File: src/rtl/uart9_tx_frame_sched.sv
// uart9_tx_frame_sched: round-robin frame scheduler feeding framed 9-bit words to uart9
module uart9_tx_frame_sched #(
    parameter int         DATAMAXBYTES = 10,
    parameter int         ACK_TIMEOUT  = 255,
    parameter logic [7:0] SP_START     = 8'h7E,
    parameter logic [7:0] SP_END       = 8'h7D
) (
    input  logic       CLK,
    input  logic       reset,
    input  logic [1:0] req,
    input  logic [7:0] head0,
    input  logic [7:0] head1,
    input  logic [7:0] len0,
    input  logic [7:0] len1,
    input  logic [7:0] data0,
    input  logic [7:0] data1,
    output logic [1:0] grant,
    output logic [3:0] data_idx,
    output logic [1:0] done,
    output logic       err,
    output logic       busy,
    output logic       tx_enable,
    output logic       ld_tx_data,
    output logic [8:0] tx_data,
    input  logic       tx_empty
);
    typedef enum logic [1:0] {IDLE, LOAD, WAIT_ACK, WAIT_DONE} stateT;
    typedef enum logic [2:0] {PH_START, PH_HEAD, PH_BCNT, PH_DATA, PH_END} phaseT;

    stateT      state, stateNext;
    phaseT      phase, phaseNext;
    logic [7:0] headReg, headNext;
    logic [7:0] lenReg, lenNext;
    logic [7:0] ackCnt, ackCntNext;
    logic       last, lastNext;
    logic       lastSent, lastSentNext;
    logic [1:0] grantNext, doneNext;
    logic [3:0] idxNext;
    logic       errNext;
    logic [8:0] wordNext, txDataNext;
    logic [1:0] winner;
    logic [7:0] lenSel, lenClamp, dataSel;
    logic       lastWord;

    // Arbitration: a lone request wins, a tie goes to whoever did not own the previous frame
    assign winner   = req == 2'b11 ? (last ? 2'b01 : 2'b10) : req;
    assign lenSel   = winner[1] ? len1 : len0;
    assign lenClamp = lenSel > 8'(DATAMAXBYTES) ? 8'(DATAMAXBYTES) : lenSel;
    assign dataSel  = grant[1] ? data1 : data0;
    assign lastWord = {4'd0, data_idx} == lenReg - 8'd1;

    // Next-state, field sequencing and the word to load on the next LOAD entry
    always_comb begin
        stateNext    = state;
        phaseNext    = phase;
        grantNext    = grant;
        idxNext      = data_idx;
        headNext     = headReg;
        lenNext      = lenReg;
        lastNext     = last;
        lastSentNext = lastSent;
        ackCntNext   = ackCnt;
        doneNext     = 2'b00;
        errNext      = 1'b0;
        case (state)
            IDLE: begin
                if (tx_empty && req != 2'b00) begin
                    stateNext = LOAD;
                    phaseNext = PH_START;
                    grantNext = winner;
                    headNext  = winner[1] ? head1 : head0;
                    lenNext   = lenClamp;
                    idxNext   = 4'd0;
                    lastNext  = winner[1];
                end
            end
            LOAD: begin
                stateNext  = WAIT_ACK;
                ackCntNext = 8'd0;
            end
            WAIT_ACK: begin
                if (!tx_empty) begin
                    stateNext    = WAIT_DONE;
                    lastSentNext = lastWord;
                    // the word is already latched, so step the index now to let the next byte settle before LOAD
                    if (phase == PH_DATA && !lastWord)
                        idxNext = data_idx + 4'd1;
                end else if (ackCnt == 8'(ACK_TIMEOUT - 1)) begin
                    stateNext = IDLE;
                    grantNext = 2'b00;
                    errNext   = 1'b1;
                end else begin
                    ackCntNext = ackCnt + 8'd1;
                end
            end
            WAIT_DONE: begin
                if (tx_empty) begin
                    if (phase == PH_END) begin
                        stateNext = IDLE;
                        grantNext = 2'b00;
                        doneNext  = grant;
                    end else begin
                        stateNext = LOAD;
                        phaseNext = phase == PH_START ? PH_HEAD :
                                    phase == PH_HEAD  ? PH_BCNT :
                                    phase == PH_BCNT  ? (lenReg != 8'd0 ? PH_DATA : PH_END) :
                                    lastSent          ? PH_END : PH_DATA;
                    end
                end
            end
            default: stateNext = IDLE;
        endcase
        wordNext   = phaseNext == PH_START ? {1'b1, SP_START} :
                     phaseNext == PH_HEAD  ? {1'b0, headReg} :
                     phaseNext == PH_BCNT  ? {1'b0, lenReg} :
                     phaseNext == PH_DATA  ? {1'b0, dataSel} : {1'b1, SP_END};
        txDataNext = stateNext == LOAD ? wordNext : tx_data;
    end

    // State and registered outputs
    always_ff @(posedge CLK) begin
        if (reset) begin
            state      <= IDLE;
            phase      <= PH_START;
            headReg    <= 8'd0;
            lenReg     <= 8'd0;
            ackCnt     <= 8'd0;
            last       <= 1'b1;
            lastSent   <= 1'b0;
            grant      <= 2'b00;
            data_idx   <= 4'd0;
            done       <= 2'b00;
            err        <= 1'b0;
            busy       <= 1'b0;
            tx_enable  <= 1'b0;
            ld_tx_data <= 1'b0;
            tx_data    <= 9'd0;
        end else begin
            state      <= stateNext;
            phase      <= phaseNext;
            headReg    <= headNext;
            lenReg     <= lenNext;
            ackCnt     <= ackCntNext;
            last       <= lastNext;
            lastSent   <= lastSentNext;
            grant      <= grantNext;
            data_idx   <= idxNext;
            done       <= doneNext;
            err        <= errNext;
            busy       <= stateNext != IDLE;
            tx_enable  <= stateNext != IDLE;
            ld_tx_data <= stateNext == LOAD;
            tx_data    <= txDataNext;
        end
    end
endmodule
File: config.mk
export PLATFORM = ihp-sg13g2
export DESIGN_NAME = uart9_tx_frame_sched
export DESIGN_NICKNAME = d
export VERILOG_FILES = /design/src/rtl/uart9_tx_frame_sched.sv
export SDC_FILE = /design/constraint.sdc
export NUM_CORES = 1
export LEC_CHECK = 0
export BUFFER_PORTS_ARGS = -buffer_cell sg13g2_buf_2
export CELL_PAD_IN_SITES_DETAIL_PLACEMENT = 2
export CELL_PAD_IN_SITES_GLOBAL_PLACEMENT = 2
export CORE_MARGIN = 22
export CORE_UTILIZATION = 37
export DETAILED_ROUTE_END_ITERATION = 10
export PLACE_DENSITY_LB_ADDON = 0.08
export SYNTH_ARGS = -nofsm -noshare
export SYNTH_HDL_FRONTEND = slang
export SYNTH_SLANG_ARGS = --single-unit
File: constraint.sdc
create_clock -name CLK -period 3.62 [get_ports CLK]
set_input_delay 0.543 -clock CLK [delete_from_list [all_inputs] [get_ports CLK]]
set_output_delay 0.543 -clock CLK [all_outputs]
set_load 0.02 [all_outputs]
==> results.yml, run 1 <==
synth:
  yosys_warnings: 1
  avgSynthCellArea_um2: 15.3
  synth_seq_cells: 47
  synth.yosys.seq_area_share_pct: 44.8
  synth_cells: 335
  syn-cell-area_um2: 5140
  synthDistinctLibCells: 36
placement:
  io_buffers: 73
  globalplace.congestion: 0.551
  post-dp-hpwl_um: 10400
  dpl_cell_area_um2: 6070
cts:
  cts-htree-levels: 3
  cts_setup_buffers: 0
  cts_tree: "done"
  cts-hold-fix-buffers: 0
  cts_resized: 0
  cts-root-buf: "buf_4"
  insertion_delay_ns: 0.24
  cts_buffers: 9
  cts_num_sinks: 47
  clkTransAtPathRegs_ns: 0.05
  clockBufferDepth: 2
sta:
  slew_headroom_pct: 85.3
  fin_crit_ns: 1.76
  skew_ns: 0.00587
  fmax_mhz: 568
  setup_viol: 0
  maxSlewViolCount: 0
  drv_fanout: 0
  finalHoldViolCount: 0
  period_share_pct: 48.6
  final.setup.tns_ns: 0
  grt_setup_unrepaired: "false"
  worstMarginPinSlew_ns: 0.369
finish:
  nets: 521
  drive_gt1_share_pct: 18.8
  antenna_cells: 0
  syn2layout_area_growth_pct: 20.7
  finalInstanceArea_um2: 6210
detailed_routing:
  ant_nets: 0
  wl_metal3_um: 5560
  route.metal4.wl_um: 49
  avgRoutedWirePerCell_um: 27.0
  vias_per_cell: 5.57
  vias: 2603
  wl_metal2_um: 6990
  drtIter0Drc: 66
  first_pass_iters: 4
  top_layer: "Metal4"
  wl_um: 12600
  drc_errors: 0
power_and_ir_drop:
  ir_drop_mv: 1.85
  leakage_uw: 0.479
  power.density_nw_per_um2: 177
floorplan:
  core-area_um2: 13800
  start_util_pct: 37.3
  die-width_um: 162
  tap_cells: 0
  dieHeight_um: 162
  ioPinCount: 74
  rows: 31
  fp.dieArea_um2: 26200
global_route:
  grt-ovfl-total: 0
  grt_max_degree: 9
  grt.total_usage_pct: 6.62
  antenna_found_initial: 0
  grt_pass1_wl_um: 19500
  grt_pass1_vias: 2910
critical_path:
  cp_max_fo: 8
  endpoint_kind: "flip-flop"
  cp-start-kind: "input port"
  path_class: "in -> reg"
  crit_arrival_ns: 1.88
  required_ns: 3.74
worst_hold_path:
  holdCritPathClass: "reg -> reg"
run_status:
  status: "finished, final reports clean"
job:
  cap_violations: 0
==> area by class of cell <==
type / instances / area (um^2)
clock buffers: 9 / 131
clock inverters: 1 / 5.44
fillers: 955 / 7580
inverters: 17 / 98.0
multi-input cells: 251 / 2510
flip-flops and latches: 47 / 2300
tie cells: 47 / 341
repair buffers: 95 / 822
==> cell usage after synthesis, drive strengths merged <==
| master | number | area, um^2 |
|---|---|---|
| dfrbpq | 47 | 2300 |
| a221oi | 5 | 72.6 |
| nand2b | 4 | 36.3 |
| and2 | 8 | 74.4 |
| xor2 | 3 | 43.5 |
| buf | 19 | 227 |
| or3 | 1 | 12.7 |
| mux2 | 21 | 381 |
| xnor2 | 5 | 72.6 |
| and4 | 2 | 29.0 |
| nand3 | 14 | 127 |
| nor2 | 44 | 323 |
| inv | 17 | 98.0 |
| or2 | 4 | 36.3 |
| nor2b | 12 | 109 |
| tiehi | 1 | 7.26 |
| a21o | 4 | 50.8 |
| or4 | 1 | 14.5 |
| nor4 | 4 | 54.4 |
| a22oi | 5 | 54.2 |
| and3 | 1 | 12.7 |
| a21oi | 29 | 263 |
| nor3 | 14 | 134 |
| nand2 | 30 | 221 |
| o21ai | 33 | 299 |
| nand4 | 3 | 32.7 |
| nand3b | 4 | 50.8 |
==> layout by cell type (no fill, tap or decap), drive strengths merged, types with 8 or more instances in the layout <==
master,synthesis,routed
tiehi,1,47
dfrbpq,47,47
nor3,14,14
and2,8,8
inv,17,18
nand3,14,14
o21ai,33,33
mux2,21,21
buf,19,104
nor2,44,44
a21oi,29,29
nand2,30,30
nor2b,12,12
==> metal layers <==
metal   track usage, %  vias up
Metal1               -     1408
Metal2            16.6     1179
Metal3            10.6       16
Metal4               0        0
Metal5               0        -
==> per-stage QoR <==
step	worst slack, ns	power [uW]	hold slack, ns	std cells	util [%]
global placement	1.74	894	0.281	457	44.0
detailed placement	1.68	898	0.290	457	44.0
finish	1.86	1100	0.297	467	45.0
floorplan	2.06	845	0.278	381	-
global route	1.79	1140	0.324	467	45.0
CTS	1.87	1110	0.304	467	45.0
==> critical path, stage by stage <==
cell,delay [ns]
buf_2,0.08
buf_1,0.13
nor2b_1,0.10
a21oi_1,0.09
o21ai_1,0.08
o21ai_1,0.33
buf_1,0.25
nand3b_1,0.15
nand3_1,0.09
o21ai_1,0.06
==> state kept, by name, summed over array words and instances, names as in the netlist <==
name / cells
state: 2
tx_enable: 1
tx_data: 9
ackCnt: 8
data_idx: 4
ld_tx_data: 1
grant: 2
phase: 3
headReg: 8
err: 1
last: 1
lenReg: 4
done: 2
lastSent: 1
==> final timing paths <==
check,from,slack (ns),to,depth (start not counted)
max,tx_empty,1.86,tx_data[1],10
min,tx_data[1],0.30,tx_data[1],2
max reg2reg,state[1],1.94,tx_data[1],9
min reg2reg,tx_data[1],0.30,tx_data[1],2
==> kinds of logic after synthesis <==
family,Yosys count,share of synthesized area (%)
compound gates,76,14.4
xor+xnor,8,2.26
buf+inv,36,6.32
flops,47,44.8
mux,21,7.41
other cells,1,0.141
simple gates,146,24.7
==> power by group <==
group	switching (uW)	internal (uW)
Clock	118	92.3
Sequential	13.9	734
Combinational	78.6	60.9
Total	211	887
Power figures use the tool's default switching activity.
==> run 2, diff against run 1 <==
--- a/config.mk
+++ b/config.mk
@@ -9,7 +9,7 @@
 export CELL_PAD_IN_SITES_DETAIL_PLACEMENT = 2
 export CELL_PAD_IN_SITES_GLOBAL_PLACEMENT = 2
 export CORE_MARGIN = 22
-export CORE_UTILIZATION = 37
+export CORE_UTILIZATION = 34
 export DETAILED_ROUTE_END_ITERATION = 10
 export PLACE_DENSITY_LB_ADDON = 0.08
 export SYNTH_ARGS = -nofsm -noshare
==> constraint.sdc (replaced) <==
create_clock -name CLK -period 1.65 [get_ports CLK]
set_input_delay 0.2475 -clock CLK [delete_from_list [all_inputs] [get_ports CLK]]
set_output_delay 0.2475 -clock CLK [all_outputs]
set_load 0.02 [all_outputs]
==> run 2 against run 1 <==
  * Critical path depth is 2 lower
  * Die area grew 6.4%
  * Sequential share of layout area shrank 0.19 points
  * Power up 120%
  * Cell count grew 0.86%
  * Highest routed layer unchanged
==> results.yml, run 2 (synthesized netlist as in run 1, its figures left out) <==
detailed_routing:
  avgRoutedWirePerCell_um: 26.8
  vias: 2593
  wl_metal2_um: 6850
  drc_errors: 0
  wl_um: 12600
  ant_nets: 0
  wl_metal3_um: 5760
  first_pass_iters: 4
  vias_per_cell: 5.51
  route.metal4.wl_um: 26
  drtIter0Drc: 103
finish:
  syn2layout_area_growth_pct: 21.4
  largest_register_ffs: 9
  top_regs: "tx_data x9, ackCnt x8, headReg x8"
  top_register: "tx_data"
  antenna_cells: 0
  drive_gt1_share_pct: 19.1
  nets: 525
  layout_common_cells: "buf_2 (75), dfrbpq_1 (47), tiehi (47)"
  final_common_cell: "buf_2"
sta:
  maxSlewViolCount: 0
  grt_setup_unrepaired: "false"
  final.setup.tns_ns: 0
  fmax_mhz: 690
  worstMarginPinSlew_ns: 0.317
  fin_crit_ns: 1.45
  skew_ns: 0.00586
  drv_fanout: 0
  setup_viol: 0
  finalHoldViolCount: 0
  period_share_pct: 87.8
  slew_headroom_pct: 87.4
placement:
  globalplace.congestion: 0.533
  post-dp-hpwl_um: 10400
  io_buffers: 73
power_and_ir_drop:
  internal_power_uw: 1950
  p_sw_share_pct: 19.2
  leakage_uw: 0.544
  p_clk_share_pct: 19.1
  power.density_nw_per_um2: 386
  share_comb_of_total_power_pct: 12.9
  ir_drop_mv: 3.29
  power.total_uw: 2410
  switchingPower_uw: 462
  seq_power_share_pct: 68.0
global_route:
  antenna_found_initial: 0
  grt-ovfl-total: 0
  grt_max_degree: 9
  grt.total_usage_pct: 6.31
  grt_pass1_wl_um: 20200
  grt_pass1_vias: 3051
critical_path:
  critical_path.cell_chain: "buf_1 -> nand2_1 -> nor2_1 -> nand2_1 -> nor2_1 -> nand2_1 -> xor2_1 -> nor2_1"
  required_ns: 1.76
  endpoint_kind: "flip-flop"
  r2r-end: "ackCnt[4]"
  crit_arrival_ns: 1.56
  path_class: "reg -> reg"
  slowest_stage: "dfrbpq_1"
  rr_worst_depth: 8
  worstReg2RegStart: "state[1]"
  cp-start-kind: "flip-flop"
  cp_slowest_stage_delay_ns: 0.25
  r2r_slack_ns: 0.20
  cp_max_fo: 6
cts:
  clockBufferDepth: 2
  clkTransAtPathRegs_ns: 0.05
  insertion_delay_ns: 0.23
  cts-root-buf: "buf_4"
  cts_num_sinks: 47
  cts_setup_buffers: 0
  cts_buffers: 9
  cts_resized: 0
  cts_tree: "done"
  cts-htree-levels: 3
  cts-hold-fix-buffers: 0
floorplan:
  ioPinCount: 74
  tap_cells: 0
  dieHeight_um: 167
  rows: 32
  die-width_um: 167
  fp.dieArea_um2: 27900
  core-area_um2: 14800
  start_util_pct: 34.7
run_status:
  status: "finished, final reports clean"
job:
  cap_violations: 0
worst_hold_path:
  hold_end: "lenReg[0]"
  holdCritPathClass: "in -> reg"
  whs_path_depth: 2
  holdCritStartpoint: "reset"
## run 2: changes by cell type in the layout (fill, tap and decap cells not counted), sizes merged
cell	before	now
buf	104	108
## run 2: how the worst max path moves through the flow
stage	from	end	depth (start not counted)
2_1_floorplan	tx_empty	tx_data[2]	10
3_3_place_gp	tx_empty	ackCnt[4]	9
3_5_place_dp	tx_empty	ackCnt[4]	9
4_1_cts	state[1]	ackCnt[4]	8
5_1_grt	state[1]	ackCnt[4]	8
6_report	state[1]	ackCnt[4]	8
## run 2: metrics by stage
| step | hold WS [ns] | util [%] | std cells | setup slack, ns | cell area (um^2) |
|---|---|---|---|---|---|
| after global placement | 0.288 | 41.2 | 461 | 0.209 | 6100 |
| after detailed placement | 0.291 | 41.2 | 461 | 0.142 | 6100 |
| after global routing | 0.174 | 42.1 | 471 | 0.0250 | 6240 |
| after CTS | 0.177 | 42.1 | 471 | 0.182 | 6240 |
| final | 0.183 | 42.1 | 471 | 0.201 | 6240 |
| after floorplan | 0.278 | - | 381 | 0.390 | 5470 |
## run 2: power groups by stage
stage	clock (uW)	combinational, uW	sequential [uW]
floorplan	0	189	1670
global placement	0	304	1660
detailed placement	0	313	1660
CTS	486	314	1640
global route	527	350	1640
finish	461	311	1640
## run 2: cell type report
cell class / count / area, um^2
Multi-Input combinational cell: 251 / 2510
Inverter: 17 / 98.0
Tie cell: 47 / 341
Clock buffer: 9 / 131
Timing Repair Buffer: 99 / 855
Clock inverter: 1 / 5.44
Sequential cell: 47 / 2300
Fill cell: 1036 / 8570
## run 2: metal layers
layer	share of wire [%]	vias to the layer above	global-route usage (%)
Metal5	0	-	0
Metal4	0.21	0	0
Metal3	46	4	10.2
Metal2	54	1174	15.7
Metal1	-	1415	-
## run 2: worst max-delay path: cells and delay by family, from the launching register on
family	cells	cell delay (ns)
flops	1	0.25
simple gates	6	0.79
buf+inv	1	0.17
xor+xnor	1	0.11
==> run 3, diff against run 2 <==
--- a/config.mk
+++ b/config.mk
@@ -5,11 +5,12 @@
 export SDC_FILE = /design/constraint.sdc
 export NUM_CORES = 1
 export LEC_CHECK = 0
+export ABC_AREA = 1
 export BUFFER_PORTS_ARGS = -buffer_cell sg13g2_buf_2
 export CELL_PAD_IN_SITES_DETAIL_PLACEMENT = 2
 export CELL_PAD_IN_SITES_GLOBAL_PLACEMENT = 2
 export CORE_MARGIN = 22
-export CORE_UTILIZATION = 34
+export CORE_UTILIZATION = 33
 export DETAILED_ROUTE_END_ITERATION = 10
 export PLACE_DENSITY_LB_ADDON = 0.08
 export SYNTH_ARGS = -nofsm -noshare
==> run 3 against run 2 <==
  * Via count down 0.58%
  * Core utilization down 0.56 points
  * Sequential share of layout area grew 0.64 points
  * Sequential power grew 4%
  * Largest cell class unchanged
  * First-iteration DRC count is 7.8% lower
  * Largest power group unchanged
  * Power increased by 8.1%
  * Maximum frequency is 1.1% lower
==> results.yml, run 3 <==
cts:
  cts_setup_buffers: 0
  cts_num_sinks: 47
  cts_buffers: 9
  cts_resized: 0
  cts-htree-levels: 3
  insertion_delay_ns: 0.24
  clkTransAtPathRegs_ns: 0.05
  clockBufferDepth: 2
  cts-hold-fix-buffers: 0
  cts-root-buf: "buf_4"
  cts_tree: "done"
synth:
  yosys_warnings: 1
  synthDistinctLibCells: 28
  avgSynthCellArea_um2: 14.1
  synth.yosys.seq_area_share_pct: 46.5
  synthTopCellsByCount: "o21ai_1 (49), dfrbpq_1 (47), nand2_1 (45)"
  synth_seq_cells: 47
  synth.area.top_cells: "dfrbpq_1 (47%), o21ai_1 (9.0%), a21oi_1 (7.5%)"
  synth_top_area_share_pct: 46.5
  synth-main-ff-cell: "dfrbpq_1"
  synth_cells: 350
  synth_top_cell_by_area: "dfrbpq_1"
  syn-cell-area_um2: 4950
  synth_most_common_cell: "o21ai_1"
worst_hold_path:
  holdCritPathClass: "in -> reg"
critical_path:
  crit_arrival_ns: 1.58
  critical_path.cell_chain: "inv_2 -> nor2_2 -> inv_2 -> a21oi_1 -> a21oi_2 -> inv_2 -> nand2_2 -> nor2_2 -> a21oi_1 -> a21oi_1"
  endpoint_kind: "flip-flop"
  cp-start-kind: "flip-flop"
  path_class: "reg -> reg"
  slowest_stage: "dfrbpq_1"
  required_ns: 1.76
  cp_max_fo: 8
  cp_slowest_stage_delay_ns: 0.23
global_route:
  grt.total_usage_pct: 6.22
  grt_max_degree: 9
  grtUsagemetal3_pct: 9.56
  grt-ovfl-total: 0
  antenna_found_initial: 0
  grt_use_metal4_pct: 0
  grt_pass1_wl_um: 19500
  use_metal2_pct: 16.1
  grt_pass1_vias: 2954
  grt.busiest_layer: "Metal2"
placement:
  dpl_cell_area_um2: 5990
  globalplace.congestion: 0.543
  post-dp-hpwl_um: 10500
  io_buffers: 73
finish:
  top_register: "tx_data"
  largest_register_ffs: 9
  top_regs: "tx_data x9, ackCnt x8, headReg x8"
  final_common_cell: "buf_2"
  multi_input_area_um2: 2350
  register_area_um2: 2300
  layout_common_cells: "buf_2 (73), o21ai_1 (49), dfrbpq_1 (47), tiehi (47), nand2_1 (45)"
  nets: 540
  n_fill_cell: 1056
  drive_gt1_share_pct: 23.5
  syn2layout_area_growth_pct: 23.9
  antenna_cells: 0
  finalInstanceArea_um2: 6130
power_and_ir_drop:
  ir_drop_mv: 6.53
  power.density_nw_per_um2: 425
  leakage_uw: 0.543
sta:
  fmax_mhz: 682
  finalHoldViolCount: 0
  maxSlewViolCount: 0
  grt_setup_unrepaired: "false"
  setup_viol: 0
  final.setup.tns_ns: 0
  holdWs_ns: 0.243
  skew_ns: 0.00957
  period_share_pct: 88.8
  slew_headroom_pct: 91.9
  worstMarginPinSlew_ns: 0.203
  drv_fanout: 0
  fin_crit_ns: 1.47
detailed_routing:
  wl_um: 12700
  avgRoutedWirePerCell_um: 26.1
  ant_nets: 0
  drtIter0Drc: 95
  first_pass_iters: 4
  vias_per_cell: 5.30
  vias: 2578
  drc_errors: 0
floorplan:
  die-width_um: 166
  start_util_pct: 33.6
  tap_cells: 0
  dieHeight_um: 166
  fp.dieArea_um2: 27700
  core-area_um2: 14700
  ioPinCount: 74
  rows: 32
job:
  cap_violations: 0
run_status:
  status: "finished, final reports clean"
run 3: cell count changes after synthesis, moves of 8 or more:
cell,delta
nand2b_1,+18
nor2_2,+8
nor2b_1,-8
inv_1,+13
a21oi_1,+12
inv_2,+8
o21ai_1,+16
nor2_1,-18
nand2_1,+16
mux2_1,-18
run 3: where the power goes:
group | internal, uW | switching, uW | total (uW)
Clock | 203 | 262 | 465
Sequential | 1660 | 43.5 | 1710
Combinational | 157 | 276 | 433
run 3: cell families after synthesis:
logic type             count (synthesis)  share of synthesized area (%)
AO/OA/AOI/OAI                         97                           18.3
XOR/XNOR                               4                           1.17
buffers and inverters                 47                           5.90
flip-flops                            47                           46.5
multiplexers                           3                           1.10
other                                  1                          0.147
AND/OR/NAND/NOR                      151                           26.8
run 3: cell type report:
class	instances	share of cell area [%]
inverters	38	3.70
clock buffers	9	2.13
multi-input cells	255	38.3
tie cells	47	5.56
clock inverters	1	0.0888
repair buffers	89	12.7
flip-flops and latches	47	37.6
run 3: worst paths after layout:
| path | depth (start not counted) | slack, ns | start | end |
|---|---|---|---|---|
| worst max register to register | 10 | 0.18 | state[1] | tx_data[5] |
| worst min register to register | 2 | 0.29 | headReg[0] | headReg[0] |
| worst min-delay path | 3 | 0.24 | head1[4] | headReg[4] |
| worst max-delay path | 10 | 0.18 | state[1] | tx_data[5] |
run 3: routing by layer:
metal | wire length, um | part of all wire [%] | up-vias
Metal5 | 0 | 0 | -
Metal4 | 54 | 0.43 | 0
Metal3 | 5540 | 44 | 9
Metal2 | 7070 | 56 | 1136
Metal1 | - | - | 1433
run 3: metrics by stage:
step	setup WS, ns	power [uW]	util, %	instances
final	0.185	2610	41.6	486
after global routing	0.00869	2730	41.6	486
after CTS	0.159	2630	41.6	486
after detailed placement	0.154	2170	40.6	476
after global placement	0.196	2160	40.6	476
after floorplan	0.498	1980	-	396
run 3: worst max-delay path, delay by kind of cell (launching register included):
family | cells | cell delay [ns]
DFF | 1 | 0.23
AOI/OAI and AO/OA | 4 | 0.42
buffers and inverters | 3 | 0.28
and+or+nand+nor | 3 | 0.39
